--- config.mk ---
export PLATFORM = ihp-sg13g2
export DESIGN_NAME = ipv4_rx_decoder
export DESIGN_NICKNAME = d
export VERILOG_FILES = /design/src/rtl/ipv4_rx_decoder.sv
export SDC_FILE = /design/constraint.sdc
export NUM_CORES = 1
export LEC_CHECK = 0
export BUFFER_PORTS_ARGS = -buffer_cell sg13g2_buf_4
export CORE_MARGIN = 25
export CORE_UTILIZATION = 52
export DETAILED_ROUTE_END_ITERATION = 10
export PLACE_DENSITY = 0.77
export SLEW_MARGIN = 20
export SYNTH_ARGS = -nofsm -noshare
export SYNTH_HDL_FRONTEND = slang
export SYNTH_SLANG_ARGS = --single-unit
--- constraint.sdc ---
create_clock -name clk -period 3.3 [get_ports clk]
set_clock_uncertainty 0.05 [all_clocks]
set_input_delay 0.165 -clock clk [delete_from_list [all_inputs] [get_ports clk]]
set_output_delay 0.165 -clock clk [all_outputs]
set_load 0.005 [all_outputs]
--- src/rtl/ipv4_rx_decoder.sv ---
// Receive-side IPv4 header stripper: validates the header of a 32-bit word stream
// and forwards the UDP payload plus addresses/length to the downstream UDP decoder.
module ipv4_rx_decoder #(
    parameter logic [7:0] UDP_PROTO  = 8'd17,
    parameter bit         CHECK_CSUM = 1'b1
) (
    input  logic        clk,
    input  logic        reset,
    input  logic [31:0] data_in,
    input  logic        valid_in,
    input  logic        start_in,
    output logic [31:0] data,
    output logic        valid_out,
    output logic        start,
    output logic        fin,
    output logic [31:0] src_ip,
    output logic [31:0] dest_ip,
    output logic [15:0] len_udp,
    output logic        err,
    output logic [2:0]  err_code
);

    typedef enum logic [2:0] {
        IDLE    = 3'd0,
        HDR     = 3'd1,
        OPT     = 3'd2,
        PAYLOAD = 3'd3,
        DROP    = 3'd4
    } state_t;

    localparam logic [2:0] ERR_NONE    = 3'd0;
    localparam logic [2:0] ERR_VERSION = 3'd1;
    localparam logic [2:0] ERR_LENGTH  = 3'd2;
    localparam logic [2:0] ERR_CSUM    = 3'd3;
    localparam logic [2:0] ERR_PROTO   = 3'd4;
    localparam logic [2:0] ERR_FRAG    = 3'd5;
    localparam logic [2:0] ERR_ABORT   = 3'd6;

    function automatic logic [15:0] fold_sum(input logic [19:0] s);
        logic [19:0] t;
        t = {4'd0, s[15:0]} + {16'd0, s[19:16]};
        t = {4'd0, t[15:0]} + {16'd0, t[19:16]};
        return t[15:0];
    endfunction

    function automatic logic [19:0] add_halves(input logic [19:0] s, input logic [31:0] w);
        return s + {4'd0, w[31:16]} + {4'd0, w[15:0]};
    endfunction

    state_t      state_r, state_s;
    logic [3:0]  version_r, version_s;
    logic [3:0]  ihl_r, ihl_s;
    logic [3:0]  hdr_cnt_r, hdr_cnt_s;
    logic [15:0] total_len_r, total_len_s;
    logic [19:0] sum_r, sum_s, sum_acc_s;
    logic        mf_r, mf_s;
    logic [12:0] offset_r, offset_s;
    logic [7:0]  proto_r, proto_s;
    logic [31:0] src_tmp_r, src_tmp_s;
    logic [31:0] dst_tmp_r, dst_tmp_s;
    logic [14:0] pay_cnt_r, pay_cnt_s;
    logic        first_r, first_s;

    logic [31:0] data_s, src_ip_s, dest_ip_s;
    logic        valid_out_s, start_s, fin_s, err_s;
    logic [15:0] len_udp_s;
    logic [2:0]  err_code_s;

    logic [15:0] hdr_bytes_s, len_calc_s;
    logic [16:0] len_round_s;
    logic [14:0] pay_words_s;
    logic [2:0]  eval_code_s;
    logic [31:0] eval_dest_s;
    logic        do_eval_s;

    // Header verdict, computed against the sum including the word on data_in.
    always_comb begin
        sum_acc_s   = add_halves(sum_r, data_in);
        hdr_bytes_s = {10'd0, ihl_r, 2'b00};
        len_calc_s  = total_len_r - hdr_bytes_s;
        len_round_s = {1'b0, len_calc_s} + 17'd3;
        pay_words_s = len_round_s[16:2];
        eval_dest_s = (state_r == HDR) ? data_in : dst_tmp_r;
        if (version_r != 4'd4) begin
            eval_code_s = ERR_VERSION;
        end else if ((ihl_r < 4'd5) || (total_len_r < hdr_bytes_s)) begin
            eval_code_s = ERR_LENGTH;
        end else if (CHECK_CSUM && (fold_sum(sum_acc_s) != 16'hFFFF)) begin
            eval_code_s = ERR_CSUM;
        end else if (proto_r != UDP_PROTO) begin
            eval_code_s = ERR_PROTO;
        end else if (mf_r || (offset_r != 13'd0)) begin
            eval_code_s = ERR_FRAG;
        end else begin
            eval_code_s = ERR_NONE;
        end
    end

    // Next-state and next-output logic; nothing advances unless valid_in is high.
    always_comb begin
        state_s     = state_r;
        version_s   = version_r;
        ihl_s       = ihl_r;
        hdr_cnt_s   = hdr_cnt_r;
        total_len_s = total_len_r;
        sum_s       = sum_r;
        mf_s        = mf_r;
        offset_s    = offset_r;
        proto_s     = proto_r;
        src_tmp_s   = src_tmp_r;
        dst_tmp_s   = dst_tmp_r;
        pay_cnt_s   = pay_cnt_r;
        first_s     = first_r;
        data_s      = data;
        valid_out_s = 1'b0;
        start_s     = 1'b0;
        fin_s       = 1'b0;
        src_ip_s    = src_ip;
        dest_ip_s   = dest_ip;
        len_udp_s   = len_udp;
        err_s       = 1'b0;
        err_code_s  = ERR_NONE;
        do_eval_s   = 1'b0;

        if (valid_in) begin
            if (start_in) begin
                // A new start always wins; an unfinished packet is reported as aborted.
                if ((state_r == HDR) || (state_r == OPT) ||
                    ((state_r == PAYLOAD) && (pay_cnt_r != 15'd0))) begin
                    err_s      = 1'b1;
                    err_code_s = ERR_ABORT;
                end else begin
                    err_s      = 1'b0;
                    err_code_s = ERR_NONE;
                end
                version_s   = data_in[31:28];
                ihl_s       = data_in[27:24];
                total_len_s = data_in[15:0];
                sum_s       = {4'd0, data_in[31:16]} + {4'd0, data_in[15:0]};
                hdr_cnt_s   = 4'd1;
                state_s     = HDR;
            end else begin
                case (state_r)
                    IDLE: begin
                        state_s = IDLE;
                    end
                    HDR: begin
                        sum_s     = sum_acc_s;
                        hdr_cnt_s = hdr_cnt_r + 4'd1;
                        case (hdr_cnt_r)
                            4'd1: begin
                                mf_s     = data_in[13];
                                offset_s = data_in[12:0];
                            end
                            4'd2: proto_s   = data_in[23:16];
                            4'd3: src_tmp_s = data_in;
                            4'd4: begin
                                dst_tmp_s = data_in;
                                if (ihl_r > 4'd5) begin
                                    state_s = OPT;
                                end else begin
                                    do_eval_s = 1'b1;
                                end
                            end
                            default: state_s = IDLE;
                        endcase
                    end
                    OPT: begin
                        sum_s     = sum_acc_s;
                        hdr_cnt_s = hdr_cnt_r + 4'd1;
                        if (hdr_cnt_r == (ihl_r - 4'd1)) begin
                            do_eval_s = 1'b1;
                        end else begin
                            state_s = OPT;
                        end
                    end
                    PAYLOAD: begin
                        data_s      = data_in;
                        valid_out_s = 1'b1;
                        start_s     = first_r;
                        first_s     = 1'b0;
                        fin_s       = (pay_cnt_r == 15'd1);
                        pay_cnt_s   = pay_cnt_r - 15'd1;
                        if (pay_cnt_r == 15'd1) begin
                            state_s = IDLE;
                        end else begin
                            state_s = PAYLOAD;
                        end
                    end
                    DROP: begin
                        state_s = DROP;
                    end
                    default: begin
                        state_s = IDLE;
                    end
                endcase
            end
        end else begin
            state_s = state_r;
        end

        if (do_eval_s) begin
            if (eval_code_s != ERR_NONE) begin
                err_s      = 1'b1;
                err_code_s = eval_code_s;
                state_s    = DROP;
            end else begin
                src_ip_s  = src_tmp_r;
                dest_ip_s = eval_dest_s;
                len_udp_s = len_calc_s;
                pay_cnt_s = pay_words_s;
                first_s   = 1'b1;
                state_s   = (len_calc_s == 16'd0) ? IDLE : PAYLOAD;
            end
        end else begin
            first_s = first_s;
        end
    end

    // State register.
    always_ff @(posedge clk or negedge reset) begin
        if (!reset) begin
            state_r <= IDLE;
        end else begin
            state_r <= state_s;
        end
    end

    // Header fields, running sum, payload counter and registered outputs.
    always_ff @(posedge clk or negedge reset) begin
        if (!reset) begin
            version_r   <= 4'd0;
            ihl_r       <= 4'd0;
            hdr_cnt_r   <= 4'd0;
            total_len_r <= 16'd0;
            sum_r       <= 20'd0;
            mf_r        <= 1'b0;
            offset_r    <= 13'd0;
            proto_r     <= 8'd0;
            src_tmp_r   <= 32'd0;
            dst_tmp_r   <= 32'd0;
            pay_cnt_r   <= 15'd0;
            first_r     <= 1'b0;
            data        <= 32'd0;
            valid_out   <= 1'b0;
            start       <= 1'b0;
            fin         <= 1'b0;
            src_ip      <= 32'd0;
            dest_ip     <= 32'd0;
            len_udp     <= 16'd0;
            err         <= 1'b0;
            err_code    <= 3'd0;
        end else begin
            version_r   <= version_s;
            ihl_r       <= ihl_s;
            hdr_cnt_r   <= hdr_cnt_s;
            total_len_r <= total_len_s;
            sum_r       <= sum_s;
            mf_r        <= mf_s;
            offset_r    <= offset_s;
            proto_r     <= proto_s;
            src_tmp_r   <= src_tmp_s;
            dst_tmp_r   <= dst_tmp_s;
            pay_cnt_r   <= pay_cnt_s;
            first_r     <= first_s;
            data        <= data_s;
            valid_out   <= valid_out_s;
            start       <= start_s;
            fin         <= fin_s;
            src_ip      <= src_ip_s;
            dest_ip     <= dest_ip_s;
            len_udp     <= len_udp_s;
            err         <= err_s;
            err_code    <= err_code_s;
        end
    end

endmodule

--- ihp-sg13g2_excerpts/config.mk ---
# Some lines of ihp-sg13g2/config.mk
# A value set with ?= is a default, which the design's own settings replace.
export DONT_USE_CELLS += \
sg13g2_lgcp_1 \
sg13g2_sighold \
sg13g2_slgcp_1 \
sg13g2_dfrbp_2
export MIN_ROUTING_LAYER    ?= Metal2
export MAX_ROUTING_LAYER    ?= Metal5
--- ihp-sg13g2_excerpts/tech.lef ---
# Some lines of ihp-sg13g2/lef/sg13g2_tech.lef
LAYER Metal1
  TYPE ROUTING ;
  DIRECTION HORIZONTAL ;
  PITCH 0.42 ;
  WIDTH 0.16 ;
END Metal1
LAYER Metal2
  TYPE ROUTING ;
  DIRECTION VERTICAL ;
  PITCH 0.48 ;
  WIDTH 0.20 ;
END Metal2
LAYER Metal3
  TYPE ROUTING ;
  DIRECTION HORIZONTAL ;
  PITCH 0.42 ;
  WIDTH 0.20 ;
END Metal3
LAYER Metal4
  TYPE ROUTING ;
  DIRECTION VERTICAL ;
  PITCH 0.48 ;
  WIDTH 0.20 ;
END Metal4
LAYER Metal5
  TYPE ROUTING ;
  DIRECTION HORIZONTAL ;
  PITCH 0.42 ;
  WIDTH 0.20 ;
END Metal5
# Some lines of ihp-sg13g2/lef/sg13g2_stdcell.lef
SITE CoreSite
  CLASS CORE ;
  SIZE 0.48 BY 3.78 ;
END CoreSite
--- ihp-sg13g2_excerpts/setRC.tcl ---
# Some lines of ihp-sg13g2/setRC.tcl
# Resistance in kohm and capacitance in pF, per um of wire. Final timing uses extracted values instead.
set_layer_rc -layer Metal2 -resistance 2.53519E-03 -capacitance 1.69121E-04
set_layer_rc -layer Metal3 -resistance 1.54329E-03 -capacitance 1.82832E-04
set_layer_rc -layer Metal4 -resistance 6.31424E-04 -capacitance 1.66454E-04
set_layer_rc -layer Metal5 -resistance 6.84051E-04 -capacitance 8.57431E-05
set_wire_rc -signal -resistance 2.07259E-03 -capacitance 1.73072E-04
set_wire_rc -clock -resistance 2.48603E-03 -capacitance 1.44812E-04
--- ihp-sg13g2_excerpts/cells.lib ---
/* An excerpt, not the whole library; the values are those that the flow read. It holds, for a
   selection of cell families, the type with the most instances after synthesis of the first run. It
   also covers part of the worst setup path after layout of the first run. Some of that path's arcs
   have their delay table, in full. Everything else is left out. */
/* ihp-sg13g2/lib/sg13g2_stdcell_typ_1p20V_25C.lib */
library (sg13g2_stdcell_typ_1p20V_25C) {
  delay_model : table_lookup;
  capacitive_load_unit (1,pf);
  leakage_power_unit : "1pW";
  time_unit : "1ns";
  voltage_unit : "1V";
  input_threshold_pct_fall : 50;
  input_threshold_pct_rise : 50;
  nom_temperature : 25;
  nom_voltage : 1.2;
  output_threshold_pct_fall : 50;
  output_threshold_pct_rise : 50;
  slew_lower_threshold_pct_fall : 20;
  slew_lower_threshold_pct_rise : 20;
  slew_upper_threshold_pct_fall : 80;
  slew_upper_threshold_pct_rise : 80;
  operating_conditions (sg13g2_stdcell_typ_1p20V_25C) {
    process : 1;
    temperature : 25;
    voltage : 1.2;
  }
  lu_table_template (TIMING_DELAY_7x7ds1) {
    variable_1 : input_net_transition;
    variable_2 : total_output_net_capacitance;
  }
  cell (sg13g2_buf_1) {
    area : 7.2576;
    cell_leakage_power : 110.317;
    pin (X) {
      direction : "output";
      function : "A";
      max_capacitance : 0.3;
    }
    pin (A) {
      direction : "input";
      capacitance : 0.00226339;
      rise_capacitance : 0.00229273;
      fall_capacitance : 0.00223405;
    }
  }
  cell (sg13g2_dfrbpq_1) {
    area : 48.9888;
    cell_leakage_power : 510.516;
    pin (Q) {
      direction : "output";
      function : "IQ";
      max_capacitance : 0.3;
      timing () {
        related_pin : "CLK";
        timing_sense : non_unate;
        timing_type : rising_edge;
        cell_fall (TIMING_DELAY_7x7ds1) {
          index_1 ("0.0186, 0.0966, 0.174, 0.3294, 0.6408, 1.263, 2.5074");
          index_2 ("0.001, 0.0234, 0.039, 0.0648, 0.108, 0.18, 0.3");
          values ( \
            "0.154285, 0.209118, 0.243731, 0.300859, 0.396453, 0.555453, 0.820278", \
            "0.191894, 0.246853, 0.281603, 0.338701, 0.434144, 0.593605, 0.857955", \
            "0.217177, 0.272107, 0.306819, 0.363899, 0.459339, 0.618299, 0.883161", \
            "0.253708, 0.308658, 0.343414, 0.400468, 0.495945, 0.654813, 0.919667", \
            "0.304544, 0.359502, 0.394272, 0.451322, 0.546755, 0.705678, 0.97054", \
            "0.373717, 0.428682, 0.463415, 0.520528, 0.615938, 0.774976, 1.03977", \
            "0.460282, 0.51517, 0.549932, 0.607023, 0.702482, 0.861511, 1.12629" \
          );
        }
      }
    }
    pin (CLK) {
      direction : "input";
      capacitance : 0.00276968;
      rise_capacitance : 0.00296935;
      fall_capacitance : 0.00253673;
    }
    pin (D) {
      direction : "input";
      capacitance : 0.00141962;
      rise_capacitance : 0.00140953;
      fall_capacitance : 0.00142972;
    }
    pin (RESET_B) {
      direction : "input";
      capacitance : 0.00508666;
      rise_capacitance : 0.00509659;
      fall_capacitance : 0.00507838;
    }
    ff (IQ,IQN) {
      clear : "RESET_B'";
      clocked_on : "CLK";
      next_state : "D";
    }
  }
  cell (sg13g2_mux2_1) {
    area : 18.144;
    cell_leakage_power : 246.339;
    pin (X) {
      direction : "output";
      function : "(!S*A0)+(S*A1)";
      max_capacitance : 0.3;
    }
    pin (A0) {
      direction : "input";
      capacitance : 0.00278055;
      rise_capacitance : 0.00282301;
      fall_capacitance : 0.00273808;
    }
    pin (A1) {
      direction : "input";
      capacitance : 0.00288461;
      rise_capacitance : 0.0029269;
      fall_capacitance : 0.00284232;
    }
    pin (S) {
      direction : "input";
      capacitance : 0.00505031;
      rise_capacitance : 0.00509659;
      fall_capacitance : 0.00500403;
    }
  }
  cell (sg13g2_nand2_1) {
    area : 7.2576;
    cell_leakage_power : 81.2456;
    pin (Y) {
      direction : "output";
      function : "!(A*B)";
      max_capacitance : 0.3;
    }
    pin (A) {
      direction : "input";
      capacitance : 0.00288593;
      rise_capacitance : 0.00292764;
      fall_capacitance : 0.00284422;
    }
    pin (B) {
      direction : "input";
      capacitance : 0.00297812;
      rise_capacitance : 0.00309603;
      fall_capacitance : 0.0028602;
    }
  }
  cell (sg13g2_o21ai_1) {
    area : 9.072;
    cell_leakage_power : 126.64;
    pin (Y) {
      direction : "output";
      function : "!((A1+A2)*B1)";
      max_capacitance : 0.3;
    }
    pin (A1) {
      direction : "input";
      capacitance : 0.00337155;
      rise_capacitance : 0.00346418;
      fall_capacitance : 0.00327892;
    }
    pin (A2) {
      direction : "input";
      capacitance : 0.0033406;
      rise_capacitance : 0.00352754;
      fall_capacitance : 0.00315366;
    }
    pin (B1) {
      direction : "input";
      capacitance : 0.00320963;
      rise_capacitance : 0.00329962;
      fall_capacitance : 0.00311964;
    }
  }
  cell (sg13g2_or4_1) {
    area : 14.5152;
    pin (X) {
      direction : "output";
      function : "(A+B+C+D)";
      max_capacitance : 0.3;
      timing () {
        related_pin : "B";
        timing_sense : positive_unate;
        timing_type : combinational;
        cell_fall (TIMING_DELAY_7x7ds1) {
          index_1 ("0.0186, 0.0966, 0.174, 0.3294, 0.6408, 1.263, 2.5074");
          index_2 ("0.001, 0.0234, 0.039, 0.0648, 0.108, 0.18, 0.3");
          values ( \
            "0.181325, 0.268258, 0.309495, 0.371542, 0.469797, 0.630878, 0.897487", \
            "0.207851, 0.294941, 0.336359, 0.39829, 0.496781, 0.65741, 0.924235", \
            "0.227657, 0.315357, 0.35701, 0.419156, 0.517663, 0.678368, 0.945088", \
            "0.258387, 0.349032, 0.391333, 0.45422, 0.553224, 0.714335, 0.981001", \
            "0.302247, 0.398725, 0.442148, 0.507058, 0.606433, 0.768389, 1.03559", \
            "0.357029, 0.466293, 0.512459, 0.57855, 0.680087, 0.842298, 1.10993", \
            "0.432133, 0.563084, 0.615348, 0.686853, 0.790873, 0.955316, 1.22272" \
          );
        }
      }
    }
    pin (A) {
      direction : "input";
      capacitance : 0.00258785;
      rise_capacitance : 0.00260102;
      fall_capacitance : 0.00257468;
    }
    pin (B) {
      direction : "input";
      capacitance : 0.00249715;
      rise_capacitance : 0.00253225;
      fall_capacitance : 0.00246206;
    }
    pin (C) {
      direction : "input";
      capacitance : 0.00246439;
      rise_capacitance : 0.00251537;
      fall_capacitance : 0.00241342;
    }
    pin (D) {
      direction : "input";
      capacitance : 0.00238229;
      rise_capacitance : 0.00248657;
      fall_capacitance : 0.00227801;
    }
  }
}
# Word-level counts from Yosys, hierarchy flattened
# Index checks and enable logic that the tools add are counted.
# totals
regBits,272
output_inout_bits,119
elab_cells,130
# op_classes
n_reduce_logical,22
order_cmp,3
eq_ne,16
add_sub_neg,10
bitwise,2
muxes,55
# op_table
operator,n
$mux W15,5
$mux W3,16
$add A20 B16 Y20,2
$mux W20,2
$mux W32,1
$mux W1,24
$reduce_and A4 Y1,5
$add A16 B16 Y17,1
$add A16 B2 Y17 const B,1
$add A16 B4 Y17,1
$add A16 B1 Y16,1
$logic_not A16 Y1,1
$lt A16 B6 Y1,1
$ne A16 B16 Y1 const B,1
$sub A16 B6 Y16,1
$eq A15 B1 Y1 const B,1
$reduce_bool A15 Y1,1
$sub A15 B1 Y15 const B,1
$reduce_bool A13 Y1,1
$pmux W3 S4,1
$eq A4 B2 Y1 const B,2
$mux W4,2
$ne A4 B4 Y1 const B,2
$ne A8 B5 Y1 const B,1
other kinds (24),33

# Depth between registers and ports, before layout
# Gate-level depths: netlist of the first run.
# depth
ltp_word,11
mapped_depth,22
depth_no_buf,13

# Worst setup path before layout of the first run
# Ideal clock, no wire load.
# synth_timing
path_type,input port to flip-flop
start,input data_in[19]
end,register pay_cnt_r[1]
cell_stages,20
setup_ns,0.118
path_slack_ns,0.555
t_arrival_ns,2.577
cell_sequence,buf_8 xor2_1 xnor2_1 a21oi_2 a221oi_1 buf_8 nand4_1 buf_4 and3_2 buf_8 or4_1 nand3_1 and4_1 nand4_1 nor4_2 nand2_1 buf_4 buf_16 buf_16 mux2_1
# synth_between
elab_chain_cells,11
# synth_rtl
item,line,text
start: declaration,9,"input logic [31:0] data_in,"
$add A20 B16 Y20 (2 in series),47,"return s + {4'd0, w[31:16]} + {4'd0, w[15:0]};"
$add A16 B4 Y17,41,"t = {4'd0, s[15:0]} + {16'd0, s[19:16]};"
$add A16 B1 Y16,42,"t = {4'd0, t[15:0]} + {16'd0, t[19:16]};"
$ne A16 B16 Y1,88,end else if (CHECK_CSUM && (fold_sum(sum_acc_s) != 16'hFFFF)) begin
$mux W3,88,
$mux W3,86,end else if ((ihl_r < 4'd5) || (total_len_r < hdr_bytes_s)) begin
$mux W3,84,if (version_r != 4'd4) begin
$reduce_bool A3 Y1,203,if (eval_code_s != ERR_NONE) begin
$mux W15,203,
$mux W15,202,if (do_eval_s) begin
named net pay_cnt_s[1],61,"logic [14:0] pay_cnt_r, pay_cnt_s;"
end signal: assignment,264,pay_cnt_r <= pay_cnt_s;
end: declaration,61,
# The timed path passes the listed nets, and every way through them passes these cells.
# A chain may end at the register's enable or synchronous reset.

# Final worst setup path of the first run
# layout_timing
start,register sum_r[9]
end,register src_ip[29]
# layout_between
elab_chain_cells,11
# layout_rtl
item,line,text
start: declaration,55,"logic [19:0] sum_r, sum_s, sum_acc_s;"
start signal: assignment,258,sum_r <= sum_s;
$add A20 B16 Y20 (2 in series),47,
$add A16 B4 Y17,41,
$add A16 B1 Y16,42,
$ne A16 B16 Y1,88,
$mux W3,88,
$mux W3,86,
$mux W3,84,
$reduce_bool A3 Y1,203,
$not A1 Y1 (no line),n/a,
$reduce_and A2 Y1 (no line),n/a,
end signal: assignment,270,src_ip <= src_ip_s;
end: declaration,16,"output logic [31:0] src_ip,"
# Every way passes these cells.

# Use of the excerpt's cells after synthesis of the first run
# synth_cells_by_type
lib_cell,n,total_area_um2
dfrbpq_1,272,13325.0
mux2_1,265,4808.2
buf_1,121,878.2
nand2_1,112,812.9
o21ai_1,108,979.8
or4_1,3,43.5
other types (29),663,7171.6
total,1544,28019.0

# Worst setup path after layout of the first run, arc by arc
# Loads are pin plus wire capacitance. Wire resistance can move a delay away from a plain table lookup.
# layout_path_start
path_type,flip-flop to flip-flop
launch_clock_arrival_ns,0.3104
# layout_path_arcs
lib_cell,pins,edges,wire_delay_in_ns,in_slew_ns,fanout,load_cap_pF,arc_delay_ns,t_out_ns
dfrbpq_1,CLK to Q,rise to fall,0.0000,0.0263,5,0.0248,0.2158,0.5262
o21ai_1,A2 to Y,fall to rise,0.0003,0.0819,3,0.0147,0.1819,0.7084
nand3_1,C to Y,rise to fall,0.0001,0.1771,2,0.0074,0.1434,0.8519
a21o_1,A2 to X,fall to fall,0.0001,0.0926,1,0.0046,0.1406,0.9925
a221oi_1,A1 to Y,fall to rise,0.0000,0.0325,2,0.0128,0.2174,1.2099
or2_1,B to X,rise to rise,0.0002,0.2209,6,0.0252,0.1897,1.3998
nand3_1,C to Y,rise to fall,0.0002,0.1096,6,0.0270,0.2497,1.6498
or4_1,B to X,fall to fall,0.0002,0.2422,1,0.0031,0.2496,1.8996
nand3_1,C to Y,fall to rise,0.0000,0.0441,3,0.0189,0.0964,1.9960
and4_1,D to X,rise to rise,0.0002,0.0962,2,0.0143,0.2167,2.2129
nand4_1,D to Y,rise to fall,0.0003,0.0819,2,0.0130,0.2009,2.4141
nor4_2,D to Y,fall to rise,0.0003,0.1904,1,0.0084,0.1545,2.5689
nand2_2,B to Y,rise to fall,0.0001,0.1485,2,0.0129,0.0987,2.6677
buf_2,A to X,fall to fall,0.0001,0.0771,4,0.0301,0.1274,2.7951
buf_2,A to X,fall to fall,0.0010,0.0590,5,0.0285,0.1171,2.9132
buf_2,A to X,fall to fall,0.0003,0.0561,8,0.0522,0.1461,3.0596
mux2_1,S to X,fall to rise,0.0010,0.0890,1,0.0053,0.1588,3.2194
# layout_path_end
t_arrival_ns,3.2194
required_time_ns,3.4320
path_slack_ns,0.2126

==> results of run 1 <==
-- stage by stage --
stage                     cell area, um2  total power [uW]
final                              31900             12400
after global routing               31900             12900
after CTS                          31800             12400
after detailed placement           29800              9400
after global placement             29800              9300
after floorplan                    28000              8510
-- worst paths after layout --
check,startpoint,endpoint
setup / recovery,sum_r[9],src_ip[29]
hold reg to reg,first_r,start
hold / removal,data_in[6],data[6]
max in group asynchronous,reset,dst_tmp_r[5]
setup reg to reg,sum_r[9],src_ip[29]
min in group asynchronous,reset,dest_ip[16]
-- layout by cell type (no fill, tap or decap), drive strengths merged, types with 52 or more instances in the layout --
master	n
o21ai	108
nor2	94
buf	367
dfrbpq	272
xnor2	70
mux2	265
xor2	52
nand2	113
a21oi	70
-- metal layers --
metal,GRT usage [%],vias to the layer above
Metal5,0,-
Metal4,0.197,0
Metal3,16.3,321
Metal2,21.7,5647
Metal1,-,5921
-- registers in the layout, summed over array words and instances (netlist names), 3 cells and up --
name         count
data            32
dest_ip         32
dst_tmp_r       32
src_ip          32
src_tmp_r       32
sum_r           20
len_udp         16
total_len_r     16
pay_cnt_r       15
offset_r        13
proto_r          8
hdr_cnt_r        4
ihl_r            4
version_r        4
err_code         3
state_r          3
-- cells by family after synthesis --
group,count (synthesis),share of synthesized area [%]
AO/OA/AOI/OAI,238,8.50
XOR/XNOR,122,6.32
multiplexers,265,17.2
buffers and inverters,213,6.81
AND/OR/NAND/NOR,434,13.7
flip-flops,272,47.6
-- where the power goes --
group	switching [uW]	internal [uW]
registers	429	5640
clock network	991	1950
logic	1780	1610
total	3200	9200
-- layout make-up --
class / instances / area [um2] / area share (%)
clock buffers: 49 / 2030 / 6.35
inverters: 43 / 234 / 0.734
multi-input cells: 1059 / 12800 / 40.1
flip-flops and latches: 272 / 13300 / 41.8
repair buffers: 320 / 3520 / 11.0
-- what timing repair did --
item,CTS,global route
setup buffers,0,5
setup endpoints to repair,0,86
hold buffers,2,0
resized for setup,0,3
hold endpoints to repair,5,0
==> impl_metrics.yaml, run 1 <==
setup_path:
  path_class: "flip-flop to flip-flop"
  crit_chain: "o21ai_1 > nand3_1 > a21o_1 > a221oi_1 > or2_1 > nand3_1 > or4_1 > nand3_1 > and4_1 > nand4_1 > nor4_2 > nand2_2 > buf_2 > buf_2 > buf_2 > mux2_1"
  critPathSlowestCell: "nand3_1"
  cp.required_ns: 3.43
  worstSetupStartpointType: "flip-flop"
  rrSetupSlack_ns: 0.21
  crit_cells: 16
  end_kind: "flip-flop"
  slowest_delay_ns: 0.25
  worstPathMaxFanout: 8
  critical_path_buf_inv_count: 3
  cp_top_family: "simple AND/OR/NAND/NOR gates"
  reg2regPathDepth: 16
  cp.arrival_ns: 3.22
sta:
  worst_slew_pin_slew_ns: 0.786
  fin_crit_ns: 3.09
  period_share_pct: 93.6
  fanout_violations: 0
  rsz0062_at_grt: "false"
  fmax_mhz: 324
  setup_viol: 0
  hold-worst-slack_ns: 0.0528
  hold_viol: 0
  tns_ns: 0
  maxSlewViolCount: 0
  slew_headroom_pct: 68.6
  timing.final.ws_setup_ns: 0.213
die:
  die_height_um: 282
  taps: 0
  die-width_um: 282
  core-area_um2: 53300
  start_util_pct: 52.5
  pin_count: 155
  dieArea_um2: 79600
  num_rows: 61
power:
  power.density_nw_per_um2: 389
  irDropWorstVdd_mv: 19.3
  leakage_uw: 1.59
job:
  drv_cap: 0
grt:
  first_global_vias: 12000
  track_usage_pct: 9.42
  grt_max_degree: 9
  antenna_found_initial: 0
  overflow: 0
  grt_pass1_wl_um: 88400
detailed_routing:
  drtIter0Drc: 657
  viasPerCell: 6.82
  topRoutingLayerUsed: "Metal4"
  drt_first_pass_iters: 5
  ant_nets: 0
  wl_metal4_um: 1940
  drc: 0
  wirelength_um: 58800
  metal2_length_um: 28700
  vias: 11900
  metal3WireLength_um: 28100
  wl_per_cell_um: 33.7
clocking:
  cts_buffers: 43
  path_clk_slew_ns: 0.03
  cts_num_sinks: 272
  cts_buffer_depth: 3
  ctsHtreeMaxLevel: 3
  root_buffer: "buf_8"
  cts_tree: "done"
  clk_latency_ns: 0.31
synth:
  yosys.area.top_type: "dfrbpq_1"
  yosysWarningCount: 1
  ys_types: 35
  synth_seq_cells: 272
  ys_top_cells_by_count: "dfrbpq_1 (272), mux2_1 (265), buf_1 (121)"
  synth_ff_type: "dfrbpq_1"
  syn_inst: 1544
  yosysTopAreaCellShare_pct: 47.6
  yosys-top-cells-area: "dfrbpq_1 (48%), mux2_1 (17%), xnor2_1 (3.6%)"
  synth.most_common_cell: "dfrbpq_1"
  syn-num-nets: 1580
  synth_area_per_cell_um2: 18.1
  ys_seq_area_share_pct: 47.6
  syn-cell-area_um2: 28000
cells_and_area:
  drive_gt1_share_pct: 13.3
  fin_util_pct: 59.8
  fin_cells: 1743
  fin_nets: 1775
  nFillCells: 2601
  antenna_cells: 0
  area_growth_pct: 13.9
placement:
  place_ws_ns: -0.0562
  portBuffers: 154
  placed_cells: 1687
  dpl.hpwl_um: 46300
  gp_congestion: 0.534
worst_hold_path:
  whs_path_depth: 2
  hold_path.class: "input pin to flip-flop"
status:
  status: "completed"
Power figures use the tool's default switching activity.
==> inputs of run 2 (changes only) <==
- CELL_PAD_IN_SITES_DETAIL_PLACEMENT: not set -> 1
- CELL_PAD_IN_SITES_GLOBAL_PLACEMENT: not set -> 2
- CORE_UTILIZATION: 52 -> 45
- PLACE_DENSITY: 0.77 -> 0.92
- clock period: 3.3 -> 3.6 ns (I/O delays scaled with it)
==> run 2 against run 1 <==
  * Sequential power is 7.9% lower
  * Die area is 13% higher
  * Worst setup slack improved by 0.13 ns
  * Highest routed layer is now Metal5
  * Worst hold slack got worse by 0.026 ns
  * Final area is 0.11% lower
  * Sequential share of layout area hardly changed
  * Core utilization is 7.6 points lower
  * Routed wire length up 13%
==> impl_metrics.yaml, run 2 (synthesis gave the netlist of run 1 again) <==
setup_path:
  crit_cells: 16
  path_class: "flip-flop to flip-flop"
  cp_top_family: "simple AND/OR/NAND/NOR gates"
  endpoint: "src_ip[31]"
  r2r-start: "sum_r[0]"
  critPathSlowestCell: "a221oi_1"
  rrSetupSlack_ns: 0.35
  cp.arrival_ns: 3.39
  reg2regPathDepth: 16
  critPathLaunch: "sum_r[0]"
  worstPathMaxFanout: 8
  worstSetupStartpointType: "flip-flop"
  crit_chain: "a21o_1 > nand4_1 > a22oi_1 > nand2_1 > nand4_1 > buf_1 > nand3_1 > a221oi_1 > and2_1 > mux2_1 > a21oi_1 > nor4_2 > nand2_2 > buf_8 > buf_1 > mux2_1"
  cp.required_ns: 3.74
  timing.rr.end: "src_ip[31]"
  critical_path_buf_inv_count: 3
  end_kind: "flip-flop"
  slowest_delay_ns: 0.33
grt:
  grt_pass1_wl_um: 98900
  first_global_vias: 12600
  track_usage_pct: 9.55
  grt_max_degree: 9
  antenna_found_initial: 0
  overflow: 0
detailed_routing:
  drt_first_pass_iters: 5
  metal2_length_um: 33800
  wl_metal4_um: 1780
  drtIter0Drc: 599
  ant_nets: 0
  vias: 11900
  drc: 0
  wirelength_um: 66300
  viasPerCell: 6.88
  wl_per_cell_um: 38.2
  topRoutingLayerUsed: "Metal5"
  metal3WireLength_um: 30700
sta:
  hold_viol: 0
  hold-worst-slack_ns: 0.0272
  worst_slew_pin_slew_ns: 0.738
  setup_viol: 0
  tns_ns: 0
  period_share_pct: 90.4
  fanout_violations: 0
  fin_crit_ns: 3.25
  fmax_mhz: 307
  slew_headroom_pct: 70.6
  maxSlewViolCount: 0
  rsz0062_at_grt: "false"
clocking:
  ctsHtreeMaxLevel: 3
  clk_latency_ns: 0.32
  cts_num_sinks: 272
  root_buffer: "buf_8"
  cts_tree: "done"
  cts_buffers: 43
  path_clk_slew_ns: 0.03
  cts_buffer_depth: 3
power:
  leakage_uw: 1.89
  power_uw: 11500
  irDropWorstVdd_mv: 3.77
  power.density_nw_per_um2: 362
die:
  taps: 0
  start_util_pct: 45.9
  die-width_um: 300
  dieArea_um2: 89700
  core-area_um2: 61100
  pin_count: 155
  die_height_um: 300
  num_rows: 65
placement:
  dpl.hpwl_um: 51300
  gp_congestion: 0.544
  portBuffers: 154
cells_and_area:
  antenna_cells: 0
  area_growth_pct: 13.7
  fin_util_pct: 52.2
  fin_nets: 1767
  final_common_cell: "dfrbpq_1"
  drive_gt1_share_pct: 13.3
  layout_common_cells: "dfrbpq_1 (272), mux2_1 (265), buf_4 (162)"
job:
  drv_cap: 0
status:
  status: "completed"
worst_hold_path:
  hold_path.class: "input pin to flip-flop"
## run 2: changes by cell type in the layout (fill, tap and decap cells not counted), moves of 2 or more
cell / before / now
buf_1: 146 / 139
dlygate4sd3_1: 2 / 0
buf_4: 156 / 162
buf_2: 15 / 9
## run 2: per-stage QoR
stage               instance area, um2  worst slack (ns)  cells
floorplan                        28000             0.840   1544
global route                     31900            0.0676   1735
global placement                 29800             0.232   1679
CTS                              31800             0.149   1728
detailed placement               29800             0.123   1679
finish                           31900             0.346   1735
## run 2: worst min path at each step
stage               start             end  slack, ns  depth (start not counted)
2_1_floorplan     first_r           start       0.21                          2
3_3_place_gp      first_r           start       0.21                          2
3_5_place_dp      first_r           start       0.22                          2
4_1_cts        data_in[9]  total_len_r[9]       0.01                          3
5_1_grt        data_in[9]  total_len_r[9]       0.01                          3
6_report       data_in[9]  total_len_r[9]       0.03                          3
## run 2: cell type report
class	instances	area (um2)
clock buffers	49	2030
fillers	3847	29200
inverters	43	234
multi-input cells	1059	12800
flip-flops and latches	272	13300
repair buffers	312	3490
## run 2: layer usage
metal	vias to the layer above	global-route usage, %
Metal1	5901	-
Metal2	5796	22.8
Metal3	231	15.8
Metal4	4	0.282
Metal5	-	0
## run 2: power breakdown
group | internal [uW] | switching [uW]
sequential | 5170 | 419
clock | 1790 | 946
combinational | 1470 | 1720
total | 8430 | 3090
## run 2: what timing repair did
action                     in CTS  in global routing
hold buffers                    0                  0
setup buffers                   0                  7
setup endpoints to repair       0                 92
gates resized for setup         0                  1
## run 2: worst register-to-register path, delay by kind of cell, from the launching register on
family                 cells  stage delay (ns)
and+or+nand+nor            7             1.23
AOI/OAI and AO/OA          4             0.87
buffers and inverters      3             0.47
muxes                      2             0.26
DFF                        1             0.24
==> inputs of run 3 (changes only) <==
- CELL_PAD_IN_SITES_DETAIL_PLACEMENT: 1 -> not set
- CELL_PAD_IN_SITES_GLOBAL_PLACEMENT: 2 -> not set
- CORE_UTILIZATION: 45 -> 52
- GPL_ROUTABILITY_DRIVEN: not set -> 0
- PLACE_DENSITY: 0.92 -> 0.77
==> run 3 against run 2 <==
  * Die area shrank 11%
  * Critical path type unchanged
  * Combinational power down 3%
  * Largest power group unchanged
  * Via count shrank 1.1%
==> impl_metrics.yaml, run 3 (synthesis gave the netlist of run 1 again) <==
sta:
  fin_crit_ns: 3.32
  tns_ns: 0
  timing.final.ws_setup_ns: 0.278
  maxSlewViolCount: 0
  setup_viol: 0
  rsz0062_at_grt: "false"
  hold_viol: 0
  fanout_violations: 0
  slew_headroom_pct: 68.1
  period_share_pct: 92.3
  worst_slew_pin_slew_ns: 0.799
  fmax_mhz: 301
detailed_routing:
  wirelength_um: 58200
  drc: 0
  ant_nets: 0
  vias: 11800
  wl_per_cell_um: 33.5
  drtIter0Drc: 777
  viasPerCell: 6.80
  drt_first_pass_iters: 5
clocking:
  path_clk_slew_ns: 0.03
  cts_tree: "done"
  holdBufCountCts: 0
  root_buffer: "buf_8"
  cts_buffers: 43
  clk_latency_ns: 0.31
  ctsHtreeMaxLevel: 3
  cts_num_sinks: 272
  cts_buffer_depth: 3
cells_and_area:
  drive_gt1_share_pct: 13.0
  fin_nets: 1766
  finalInstanceArea_um2: 31800
  final_common_cell: "dfrbpq_1"
  layout_common_cells: "dfrbpq_1 (272), mux2_1 (265), buf_4 (159)"
  area_growth_pct: 13.5
  antenna_cells: 0
  fin_cells: 1734
grt:
  grt_max_degree: 9
  overflow: 0
  top_usage_layer: "Metal2"
  metal4_usage_pct: 0.388
  antenna_found_initial: 0
  grt_pass1_wl_um: 88000
  first_global_vias: 12100
  track_usage_pct: 9.33
  metal2_usage_pct: 21.3
  grt_use_metal3_pct: 16.1
setup_path:
  end_kind: "flip-flop"
  worstPathMaxFanout: 8
  path_class: "flip-flop to flip-flop"
  cp.required_ns: 3.73
  worstSetupStartpointType: "flip-flop"
  cp.arrival_ns: 3.45
power:
  power.density_nw_per_um2: 357
  leakage_uw: 1.60
  irDropWorstVdd_mv: 5.35
  power_uw: 11300
die:
  pin_count: 155
  start_util_pct: 52.5
  taps: 0
  num_rows: 61
  die-width_um: 282
  dieArea_um2: 79600
  die_height_um: 282
  core-area_um2: 53300
placement:
  portBuffers: 154
  place_area_um2: 29700
  placed_cells: 1680
  place_ws_ns: 0.0410
  dpl.hpwl_um: 46100
job:
  drv_cap: 0
worst_hold_path:
  hold_path.class: "input pin to flip-flop"
status:
  status: "completed"
==> run 3: cell type report <==
class	instances	area [um2]
Fill cell	2592	21500
Sequential cell	272	13300
Multi-Input combinational cell	1059	12800
Timing Repair Buffer	311	3440
Clock buffer	49	2030
Inverter	43	234
==> run 3: path summary, 6_finish.rpt <==
path | from | to | slack, ns | cells past startpoint
min reg2reg | src_tmp_r[16] | src_ip[16] | 0.26 | 1
max reg2reg | sum_r[4] | src_ip[9] | 0.28 | 15
max in group asynchronous | reset | src_ip[30] | 2.43 | 6
min | data_in[9] | total_len_r[9] | 0.03 | 3
min in group asynchronous | reset | src_tmp_r[0] | 0.05 | 1
max | sum_r[4] | src_ip[9] | 0.28 | 15
==> run 3: layer usage <==
metal	share of wire, %	wire length, um
Metal5	0.031	18
Metal4	4.3	2500
Metal3	48	27800
Metal2	48	27900
==> run 3: through the flow <==
stage	hold slack [ns]	util [%]
finish	0.0336	59.6
global route	0.000134	59.6
CTS	0.0113	59.6
detailed placement	0.236	55.8
global placement	0.226	55.8
floorplan	0.206	-
==> run 3: report_power, final <==
group / internal [uW] / switching, uW
clock: 1790 / 892
combinational: 1460 / 1640
sequential: 5170 / 387
total: 8420 / 2920
==> run 3: critical path, stage by stage (launching register included) <==
cell and delay, ns:
dfrbpq_1 0.26, buf_1 0.18, xnor2_1 0.20, xnor2_1 0.15, a22oi_1 0.16, nand4_1 0.38
and3_2 0.26, o21ai_1 0.25, nand4_1 0.19, nand4_1 0.12, nand4_1 0.17, nor4_2 0.14
nand2_2 0.21, buf_8 0.15, buf_1 0.13, mux2_1 0.17
==> run 3: timing repair <==
action                                  CTS  global route
endpoints found under the setup margin    0            82
gates resized for setup                   0             1
hold endpoints to repair                  0             0
setup buffers                             0             5
